==> src/rtl/nibble_serial_adder.sv <==
// Nibble-serial adder: one 4-bit ripple slice (add_by_one) reused once per nibble
// to form {cout,sum} = a + b + cin, plus a two's-complement overflow flag.

module add_by_one (
  input  logic [3:0] a,
  input  logic [3:0] b,
  input  logic       cin,
  output logic [3:0] s,
  output logic       cout
);
  logic [4:0] c;

  always_comb begin
    c    = '0;
    s    = '0;
    c[0] = cin;
    for (int i = 0; i < 4; i++) begin
      s[i]     = a[i] ^ b[i] ^ c[i];
      c[i + 1] = (a[i] & b[i]) | (c[i] & (a[i] ^ b[i]));
    end
    cout = c[4];
  end
endmodule

module nibble_serial_adder #(
  parameter int NIBBLES = 4
) (
  input  logic                   clk,
  input  logic                   rst,
  input  logic                   start,
  input  logic [4*NIBBLES-1:0]   a,
  input  logic [4*NIBBLES-1:0]   b,
  input  logic                   cin,
  output logic                   busy,
  output logic                   done,
  output logic [4*NIBBLES-1:0]   sum,
  output logic                   cout,
  output logic                   ovf,
  output logic [1:0]             dbg_state
);
  localparam int W  = 4 * NIBBLES;
  localparam int IW = $clog2(NIBBLES);

  typedef enum logic [1:0] {
    S_IDLE = 2'd0,
    S_RUN  = 2'd1,
    S_DONE = 2'd2
  } state_e;

  state_e          state_q, state_d;
  logic [IW-1:0]   idx_q, idx_d;
  logic            c_q, c_d;
  logic [W-1:0]    a_q, a_d;
  logic [W-1:0]    b_q, b_d;
  logic [W-1:0]    sum_q, sum_d;
  logic            cout_q, cout_d;
  logic            ovf_q, ovf_d;

  logic [3:0]      sl_a, sl_b, sl_s;
  logic            sl_co;
  logic            last_nibble;

  always_ff @(posedge clk) begin
    if (rst) begin
      state_q <= S_IDLE;
      idx_q   <= '0;
      c_q     <= 1'b0;
      a_q     <= '0;
      b_q     <= '0;
      sum_q   <= '0;
      cout_q  <= 1'b0;
      ovf_q   <= 1'b0;
    end else begin
      state_q <= state_d;
      idx_q   <= idx_d;
      c_q     <= c_d;
      a_q     <= a_d;
      b_q     <= b_d;
      sum_q   <= sum_d;
      cout_q  <= cout_d;
      ovf_q   <= ovf_d;
    end
  end

  always_comb begin
    state_d = state_q;
    case (state_q)
      S_IDLE:  if (start) state_d = S_RUN;
      S_RUN:   if (last_nibble) state_d = S_DONE;
      S_DONE:  state_d = S_IDLE;
      default: state_d = S_IDLE;
    endcase
  end

  // The slice always looks at the nibble selected by idx; only RUN commits it.
  always_comb begin
    sl_a        = a_q[{idx_q, 2'b00} +: 4];
    sl_b        = b_q[{idx_q, 2'b00} +: 4];
    last_nibble = (idx_q == IW'(NIBBLES - 1));
  end

  add_by_one u_slice (
    .a    (sl_a),
    .b    (sl_b),
    .cin  (c_q),
    .s    (sl_s),
    .cout (sl_co)
  );

  always_comb begin
    a_d    = a_q;
    b_d    = b_q;
    c_d    = c_q;
    idx_d  = idx_q;
    sum_d  = sum_q;
    cout_d = cout_q;
    ovf_d  = ovf_q;
    case (state_q)
      S_IDLE: begin
        if (start) begin
          a_d    = a;
          b_d    = b;
          c_d    = cin;
          idx_d  = '0;
          sum_d  = '0;
          cout_d = 1'b0;
          ovf_d  = 1'b0;
        end
      end
      S_RUN: begin
        sum_d[{idx_q, 2'b00} +: 4] = sl_s;
        c_d   = sl_co;
        idx_d = idx_q + IW'(1);
        if (last_nibble) begin
          cout_d = sl_co;
          // sl_s[3] is the final sum MSB being written on this edge.
          ovf_d  = (a_q[W-1] == b_q[W-1]) && (sl_s[3] != a_q[W-1]);
        end
      end
      default: ;
    endcase
  end

  always_comb begin
    busy      = (state_q == S_RUN);
    done      = (state_q == S_DONE);
    dbg_state = state_q;
    sum       = sum_q;
    cout      = cout_q;
    ovf       = ovf_q;
  end
endmodule

==> config.mk <==
export PLATFORM = ihp-sg13g2
export DESIGN_NAME = nibble_serial_adder
export DESIGN_NICKNAME = d
export VERILOG_FILES = /design/src/rtl/nibble_serial_adder.sv
export SDC_FILE = /design/constraint.sdc
export NUM_CORES = 1
export LEC_CHECK = 0
export BUFFER_PORTS_ARGS = -buffer_cell sg13g2_buf_4
export CAP_MARGIN = 20
export CORE_ASPECT_RATIO = 0.75
export CORE_UTILIZATION = 45
export CTS_BUF_LIST = sg13g2_buf_2
export DETAILED_ROUTE_END_ITERATION = 7
export GPL_TIMING_DRIVEN = 0
export MAX_ROUTING_LAYER = Metal4
export PLACE_DENSITY = 0.73
export SLEW_MARGIN = 0
export SYNTH_ARGS = -nofsm -noshare
export SYNTH_HDL_FRONTEND = slang
export SYNTH_SLANG_ARGS = --single-unit
==> constraint.sdc <==
create_clock -name clk -period 1.8 [get_ports clk]
set_input_delay 0.09 -clock clk [delete_from_list [all_inputs] [get_ports clk]]
set_output_delay 0.09 -clock clk [all_outputs]
set_load 0.02 [all_outputs]
==> impl_metrics.yaml, run 1 <==
status:
  status: "finished clean"
pwr:
  vdd_ir_drop_max_v: 0.00346
  p_leak_nw: 270
  power_density_nw_per_um2: 348
place:
  io_buffers: 57
  gp_congestion: 0.613
  place_inst: 408
  pre_cts_ws_ns: -0.0742
  place_area_um2: 6270
  place_hpwl_um: 7850
clocking:
  clockRootBuffer: "buf_2"
  clk_pin_slew_ns: 0.08
  clk_path_buf_depth: 2
  cts_tree: "built"
  clock_sinks: 55
  htreeDepth: 3
  clkLatencyLatePin_ns: 0.26
  cts_buffers: 9
timing:
  finClkSkew_ns: 0.00720
  drv_fanout: 0
  finalMaxSlewViolations: 0
  fmax_ghz: 0.588
  rsz0062_at_grt: "no"
  min_period_ns: 1.70
  hold_violations: 0
  fin_tns_setup_ns: 0
  relSlewSlack_pct: 74.5
  setup_ws_ns: 0.100
  worst_pin_slew_ns: 0.638
  fin_crit_sh_pct: 94.4
  setup_viol: 0
floorplanning:
  rows: 23
  start_util_pct: 47.3
  die-area_um2: 19600
  core_area_um2: 10500
  die_x_um: 156
  ios: 58
  nWellTaps: 0
  die_h_um: 126
setup_path:
  rrSetupSlack_ns: 0.10
  worst-path-buf-inv: 5
  path_max_fanout: 8
  required_ns: 1.95
  critical-path-max-stage-delay_ns: 0.29
  cp-start-kind: "flop"
  path_cells: "buf_16 > buf_16 > buf_2 > mux4_1 > a22oi_1 > inv_1 > o21ai_1 > xnor2_1 > buf_2 > or4_1 > nand3_1"
  arrival_ns: 1.85
  cp-end-kind: "flop"
  crit_family: "buffers and inverters"
  worstRegToRegCells: 11
  worstReg2RegStart: "idx_q[0]"
  worstSetupPathType: "flop to flop"
  r2r_end: "ovf"
  crit_slowest_cell: "mux4_1"
worst_hold_path:
  hp-class: "input pin to flop"
  min_to: "c_q"
  worstHoldStart: "rst"
  min_path_cells: 4
final_layout:
  drive_gt1_share_pct: 16.6
  diodes: 0
  postLayoutCellArea_um2: 6910
  finalNonFillerCells: 453
  syn_to_final_growth_pct: 39.5
  nets: 490
  final_common_cell: "nand2_1"
  final_cell_mix: "79 x nand2_1, 58 x buf_4, 55 x dfrbpq_1, 55 x tiehi, 44 x a21oi_1"
  finish.utilization_pct: 65.9
drt:
  drt_wl_total_um: 10000
  routedWlPerCell_um: 22.2
  postRouteAntennaNets: 0
  vias: 2299
  drc: 0
  drtIter0Drc: 137
  firstDrtPassIters: 4
  avgViaCountPerCell: 5.08
job:
  drv_cap: 0
global_route:
  grt_pass1_vias: 2446
  grtUsageTotal_pct: 9.93
  grt_antenna_before_repair: 0
  grt_pass1_wl_um: 15700
  grt_max_degree: 9
  grt_overflow: 0
synthesis:
  ys_seq_area_share_pct: 54.4
  syn_avg_cell_area_um2: 17.5
  syn-cell-area_um2: 4950
  synth_warnings: 1
  synthCells: 283
  ys_types: 26
  synth-seq-cells: 55
==> area by class of cell <==
class	count	area [um2]
Tie cell	55	399
Inverter	8	43.5
Multi-Input combinational cell	201	1990
Fill cell	515	3570
Sequential cell	55	2690
Clock inverter	1	5.44
Buffer	18	216
Timing Repair Buffer	106	1480
Clock buffer	9	81.6
==> tightest hold or removal path, delay by kind of cell <==
kind                   cells  cell delay, ns
AO/OA/AOI/OAI              3            0.12
buffers and inverters      1            0.08
==> Yosys cell counts <==
cell type | instances | area share, %
a21oi_1 | 44 | 8.1
a21oi_2 | 1 | 0.29
a22oi_1 | 5 | 1.1
buf_1 | 14 | 2.1
buf_16 | 2 | 1.8
buf_2 | 1 | 0.18
buf_4 | 1 | 0.29
dfrbpq_1 | 55 | 54
inv_1 | 8 | 0.88
mux4_1 | 8 | 6.2
nand2_1 | 79 | 12
nand2b_1 | 9 | 1.6
nand3_1 | 5 | 0.92
nand3b_1 | 5 | 1.3
nand4_1 | 1 | 0.22
nor2_1 | 12 | 1.8
nor2_2 | 1 | 0.22
nor2b_1 | 3 | 0.55
nor3_1 | 3 | 0.55
nor3_2 | 1 | 0.33
o21ai_1 | 13 | 2.4
or2_1 | 1 | 0.18
or4_1 | 1 | 0.29
tiehi | 1 | 0.15
xnor2_1 | 8 | 2.3
xor2_1 | 1 | 0.29
==> where the power goes <==
group | total (mW) | internal, mW | switching [mW]
logic | 0.340 | 0.182 | 0.157
registers | 1.72 | 1.70 | 0.0212
clock network | 0.342 | 0.101 | 0.241
==> how the worst max path moves through the flow <==
stage | startpoint | to | cells after the start
6_report | idx_q[0] | ovf | 11
5_1_grt | idx_q[1] | sum[7] | 11
4_1_cts | idx_q[0] | ovf | 11
3_5_place_dp | idx_q[0] | ovf | 10
3_3_place_gp | idx_q[0] | ovf | 8
2_1_floorplan | idx_q[0] | ovf | 9
==> routing by layer <==
layer	vias to the layer above	global-route usage, %	part of all wire, %	wire (um)
Metal2	992	17.6	54	5420
Metal4	0	0	0.89	89
Metal1	1287	-	-	-
Metal5	-	-	0	0
Metal3	20	11.6	45	4530
==> cell families after synthesis <==
| kind of cell | Yosys count | share of synthesized area (%) |
|---|---|---|
| AOI/OAI and AO/OA | 63 | 11.8 |
| and+or+nand+nor | 121 | 19.5 |
| xor gates and xnor gates | 9 | 2.64 |
| muxes | 8 | 6.16 |
| buffers and inverters | 26 | 5.24 |
| other | 1 | 0.147 |
| DFF | 55 | 54.4 |
==> flip-flops by register name (all words and copies together) (netlist names) <==
register,count
a_q,16
b_q,16
sum,16
dbg_state,2
idx_q,2
c_q,1
cout,1
ovf,1
==> what timing repair did <==
| action | in CTS | in global routing |
|---|---|---|
| hold buffers | 32 | 0 |
| setup buffers | 3 | 0 |
| gates resized for setup | 0 | 1 |
| pin swaps | 1 | 0 |
| hold endpoints to repair | 32 | 0 |
| cloned | 0 | 0 |
| setup endpoints to repair | 4 | 5 |
==> stage by stage <==
stage	power, mW	hold WS (ns)
after global placement	2.03	0.261
final	2.40	0.0502
after CTS	2.41	0.0252
after global routing	2.49	0.0205
after floorplan	1.93	0.196
after detailed placement	2.04	0.262
Note: power is estimated with default switching activity, not from simulation.
==> inputs of run 2 (changes only) <==
--- a/config.mk
+++ b/config.mk
@@ -14,6 +14,7 @@
 export GPL_TIMING_DRIVEN = 0
 export MAX_ROUTING_LAYER = Metal4
 export PLACE_DENSITY = 0.73
+export RECOVER_POWER = 50
 export SLEW_MARGIN = 0
 export SYNTH_ARGS = -nofsm -noshare
 export SYNTH_HDL_FRONTEND = slang
==> run 2 against run 1 <==
Compared with the run above:
- cell count unchanged
- clock skew about the same
- cell area down 2.4%
- hold slack worse by 0.0022 ns
- sequential power about the same
- die area unchanged
- critical path type unchanged
- largest cell class unchanged
==> impl_metrics.yaml, run 2 (same netlist as run 1, synthesis figures left out) <==
global_route:
  grt_antenna_before_repair: 0
  grt_overflow: 0
  grt_pass1_wl_um: 15700
  grt_max_degree: 9
  grtUsageTotal_pct: 9.93
  grt_pass1_vias: 2446
timing:
  hold_violations: 0
  relSlewSlack_pct: 74.1
  fmax_ghz: 0.590
  drv_fanout: 0
  worst_pin_slew_ns: 0.651
  min_period_ns: 1.69
  finalMaxSlewViolations: 0
  finClkSkew_ns: 0.00755
  rsz0062_at_grt: "no"
  fin_crit_sh_pct: 94.1
  setup_viol: 0
floorplanning:
  die_h_um: 126
  core_area_um2: 10500
  die-area_um2: 19600
  rows: 23
  nWellTaps: 0
  ios: 58
  start_util_pct: 47.3
  die_x_um: 156
setup_path:
  worstSetupPathType: "flop to flop"
  critical-path-max-stage-delay_ns: 0.29
  path_max_fanout: 8
  worst-path-buf-inv: 5
  required_ns: 1.95
  crit_slowest_cell: "mux4_1"
  cp-end-kind: "flop"
  crit_family: "buffers and inverters"
  arrival_ns: 1.85
  rrSetupSlack_ns: 0.11
  cp-start-kind: "flop"
  path_cells: "buf_16 > buf_16 > buf_2 > mux4_1 > a22oi_1 > inv_1 > o21ai_1 > xnor2_1 > buf_2 > or4_1 > nand3_1"
place:
  gp_congestion: 0.613
  place_hpwl_um: 7850
  io_buffers: 57
final_layout:
  finish.utilization_pct: 64.4
  diodes: 0
  final_common_cell: "nand2_1"
  final_cell_mix: "79 x nand2_1, 55 x dfrbpq_1, 55 x tiehi, 51 x buf_1, 44 x a21oi_1"
  syn_to_final_growth_pct: 36.2
  nets: 490
  fillers: 530
  drive_gt1_share_pct: 11.5
worst_hold_path:
  hp-class: "input pin to flop"
pwr:
  vdd_ir_drop_max_v: 0.00421
  p_leak_nw: 274
  power_density_nw_per_um2: 355
  power_mw: 2.40
drt:
  drtIter0Drc: 134
  postRouteAntennaNets: 0
  routedWlPerCell_um: 22.1
  drc: 0
  drt_wl_total_um: 10000
  avgViaCountPerCell: 5.15
  vias: 2334
  firstDrtPassIters: 4
clocking:
  clock_sinks: 55
  cts_tree: "built"
  cts_buffers: 9
  htreeDepth: 3
  clk_pin_slew_ns: 0.08
  clk_path_buf_depth: 2
  clkLatencyLatePin_ns: 0.27
  clockRootBuffer: "buf_2"
status:
  status: "finished clean"
job:
  drv_cap: 0
run 2: cell types whose count changed in the layout (fill, tap and decap cells not counted):
cell,before,now
nor2_1,12,13
buf_1,29,51
buf_4,58,36
nor2_2,1,0
run 2: power breakdown:
group          internal [mW]  switching [mW]
combinational          0.176           0.157
clock                  0.101           0.243
sequential              1.70          0.0205
total                   1.98           0.420
run 2: worst paths after layout:
check | startpoint | end | cells past startpoint
setup / recovery | idx_q[0] | ovf | 11
hold / removal | rst | c_q | 4
setup reg to reg | idx_q[0] | ovf | 11
hold reg to reg | sum[14] | sum[14] | 2
run 2: per-layer routing:
metal | GRT usage (%) | routed length, um | part of all wire (%)
Metal2 | 17.6 | 5340 | 53
Metal5 | - | 0 | 0
Metal3 | 11.6 | 4540 | 45
Metal4 | 0 | 145 | 1.4
run 2: through the flow:
step | cell area, um2 | hold slack [ns] | setup TNS, ns | cells | setup WS (ns)
after detailed placement | 6270 | 0.262 | -0.188 | 408 | -0.0742
after CTS | 6900 | 0.0252 | 0 | 453 | 0.0194
final | 6740 | 0.0480 | 0 | 453 | 0.105
after global routing | 6740 | 0.0205 | 0 | 453 | 0.0199
after global placement | 6170 | 0.261 | 0 | 394 | 0.226
after floorplan | 5340 | 0.196 | 0 | 337 | 0.451
run 2: timing repair:
item                       CTS  global route
hold buffers                32             0
hold endpoints to repair    32             0
pin swaps                    1             0
resized for setup            0             1
setup buffers                3             0
setup endpoints to repair    4             5
run 2: worst min-delay path, delay by kind of cell:
kind | cells | cell delay (ns)
compound gates | 3 | 0.12
buf+inv | 1 | 0.08
run 2: layout make-up:
| type | count | area (um2) | share of cell area [%] |
|---|---|---|---|
| Tie cell | 55 | 399 | 5.92 |
| Inverter | 8 | 43.5 | 0.646 |
| Multi-Input combinational cell | 201 | 1980 | 29.4 |
| Buffer | 18 | 216 | 3.20 |
| Timing Repair Buffer | 106 | 1320 | 19.5 |
| Clock inverter | 1 | 5.44 | 0.0807 |
| Clock buffer | 9 | 81.6 | 1.21 |
| Sequential cell | 55 | 2690 | 40.0 |
==> inputs of run 3 (changes only) <==
--- a/config.mk
+++ b/config.mk
@@ -7,7 +7,7 @@
 export LEC_CHECK = 0
 export BUFFER_PORTS_ARGS = -buffer_cell sg13g2_buf_4
 export CAP_MARGIN = 20
-export CORE_ASPECT_RATIO = 0.75
+export CORE_ASPECT_RATIO = 1.1
 export CORE_UTILIZATION = 45
 export CTS_BUF_LIST = sg13g2_buf_2
 export DETAILED_ROUTE_END_ITERATION = 7
@@ -19,3 +19,4 @@
 export SYNTH_ARGS = -nofsm -noshare
 export SYNTH_HDL_FRONTEND = slang
 export SYNTH_SLANG_ARGS = --single-unit
+export TNS_END_PERCENT = 5
==> run 3 against run 2 <==
Compared with the run above:
- cell area is 0.11% higher
- hold slack worse by 0.014 ns
- largest cell class unchanged
- clock power is 3% lower
- global-route usage is 0.074 points lower
- flip-flop and latch count stayed put
- critical path depth stayed put
- core utilization is 0.19 points lower
- die area is 0.34% lower
- wire length is 1.5% lower
==> impl_metrics.yaml, run 3 (same netlist as run 1, synthesis figures left out) <==
floorplanning:
  core_area_um2: 10500
  nWellTaps: 0
  die_x_um: 135
  die-area_um2: 19600
  start_util_pct: 47.1
  ios: 58
  die_h_um: 145
  rows: 28
drt:
  vias: 2347
  drt_wl_total_um: 9880
  drc: 0
  firstDrtPassIters: 4
  postRouteAntennaNets: 0
  avgViaCountPerCell: 5.19
  routedWlPerCell_um: 21.9
  drtIter0Drc: 131
clocking:
  htreeDepth: 3
  cts_buffers: 9
  clock_sinks: 55
  clockRootBuffer: "buf_2"
  cts_tree: "built"
  clk_pin_slew_ns: 0.07
  clk_path_buf_depth: 2
  clkLatencyLatePin_ns: 0.26
setup_path:
  crit_family: "buffers and inverters"
  worstReg2RegStart: "idx_q[0]"
  cp-end-kind: "flop"
  path_cells: "buf_16 > buf_16 > buf_2 > mux4_1 > buf_1 > or2_1 > o21ai_1 > xnor2_1 > buf_8 > or4_1 > nand3_1"
  critical-path-max-stage-delay_ns: 0.27
  worst-path-buf-inv: 5
  arrival_ns: 1.82
  path_common_cell: "buf_16"
  worstSetupStartpoint: "idx_q[0]"
  path_max_fanout: 8
  cp-start-kind: "flop"
  required_ns: 1.95
  worstSetupPathType: "flop to flop"
  crit_slowest_cell: "mux4_1"
place:
  place_hpwl_um: 7700
  gp_congestion: 0.625
  io_buffers: 57
  place_inst: 408
final_layout:
  final_cell_mix: "79 x nand2_1, 55 x dfrbpq_1, 55 x tiehi, 49 x buf_1, 45 x a21oi_1"
  nets: 489
  finalNonFillerCells: 452
  drive_gt1_share_pct: 11.7
  syn_to_final_growth_pct: 36.4
  register_area_um2: 2690
  multi_input_area_um2: 1980
  diodes: 0
  fillers: 533
  final_common_cell: "nand2_1"
  finish.utilization_pct: 64.2
timing:
  fin_crit_sh_pct: 92.9
  holdWs_ns: 0.0338
  hold_violations: 0
  rsz0062_at_grt: "no"
  finalMaxSlewViolations: 0
  min_period_ns: 1.67
  worst_pin_slew_ns: 0.506
  fin_tns_setup_ns: 0
  setup_viol: 0
  relSlewSlack_pct: 79.8
  drv_fanout: 0
  fmax_ghz: 0.598
  finClkSkew_ns: 0.00645
job:
  drv_cap: 0
global_route:
  grt_pass1_vias: 2436
  grt_antenna_before_repair: 0
  grtUsageTotal_pct: 9.85
  grt_max_degree: 9
  grt_pass1_wl_um: 15600
  grt_overflow: 0
worst_hold_path:
  hp-class: "input pin to flop"
  worstHoldStart: "rst"
pwr:
  power_mw: 2.39
  vdd_ir_drop_max_v: 0.00543
  power_density_nw_per_um2: 354
  p_leak_nw: 276
status:
  status: "finished clean"
[run 3: per-layer routing]
layer / global-route usage (%) / share of wire, % / wire length (um) / up-vias
Metal1: - / - / - / 1282
Metal2: 18.7 / 55 / 5420 / 1021
Metal3: 10.7 / 42 / 4170 / 44
Metal4: 0 / 3.0 / 292 / 0
Metal5: - / 0 / 0 / -
[run 3: final timing paths]
| path | cells past startpoint | slack, ns | end |
|---|---|---|---|
| worst min-delay path | 4 | 0.03 | c_q |
| worst max register to register | 11 | 0.13 | ovf |
| worst min register to register | 2 | 0.30 | cout |
| worst max-delay path | 11 | 0.13 | ovf |
[run 3: worst min-delay path, cell delays in order]
cell and delay [ns]:
buf_4 0.07, a21oi_1 0.03, o21ai_1 0.04, a21oi_1 0.03
[run 3: timing repair]
item                                    CTS  global route
pin swaps                                 1             0
hold endpoints to repair                 32             0
resized for setup                         0             2
endpoints found under the setup margin    5             5
cloned                                    0             0
hold buffers                             32             0
setup buffers                             1             1
[run 3: where the power goes]
group / internal (mW) / switching [mW]
combinational: 0.180 / 0.154
clock: 0.101 / 0.234
sequential: 1.70 / 0.0215
[run 3: per-stage QoR]
step,setup WS (ns),cell area [um2]
2_1_floorplan,0.451,5340
3_3_place_gp,0.209,6170
3_5_place_dp,-0.111,6270
4_1_cts,0.00436,6900
5_1_grt,0.0268,6750
6_report,0.128,6750
[run 3: cell type report]
type                       count  area share [%]
clock inverter                 1          0.0806
inverter                       8           0.645
timing repair buffer         105            19.7
sequential                    55            39.9
tie                           55            5.91
buffer                        18            3.20
clock buffer                   9            1.21
multi-input combinational    201            29.4
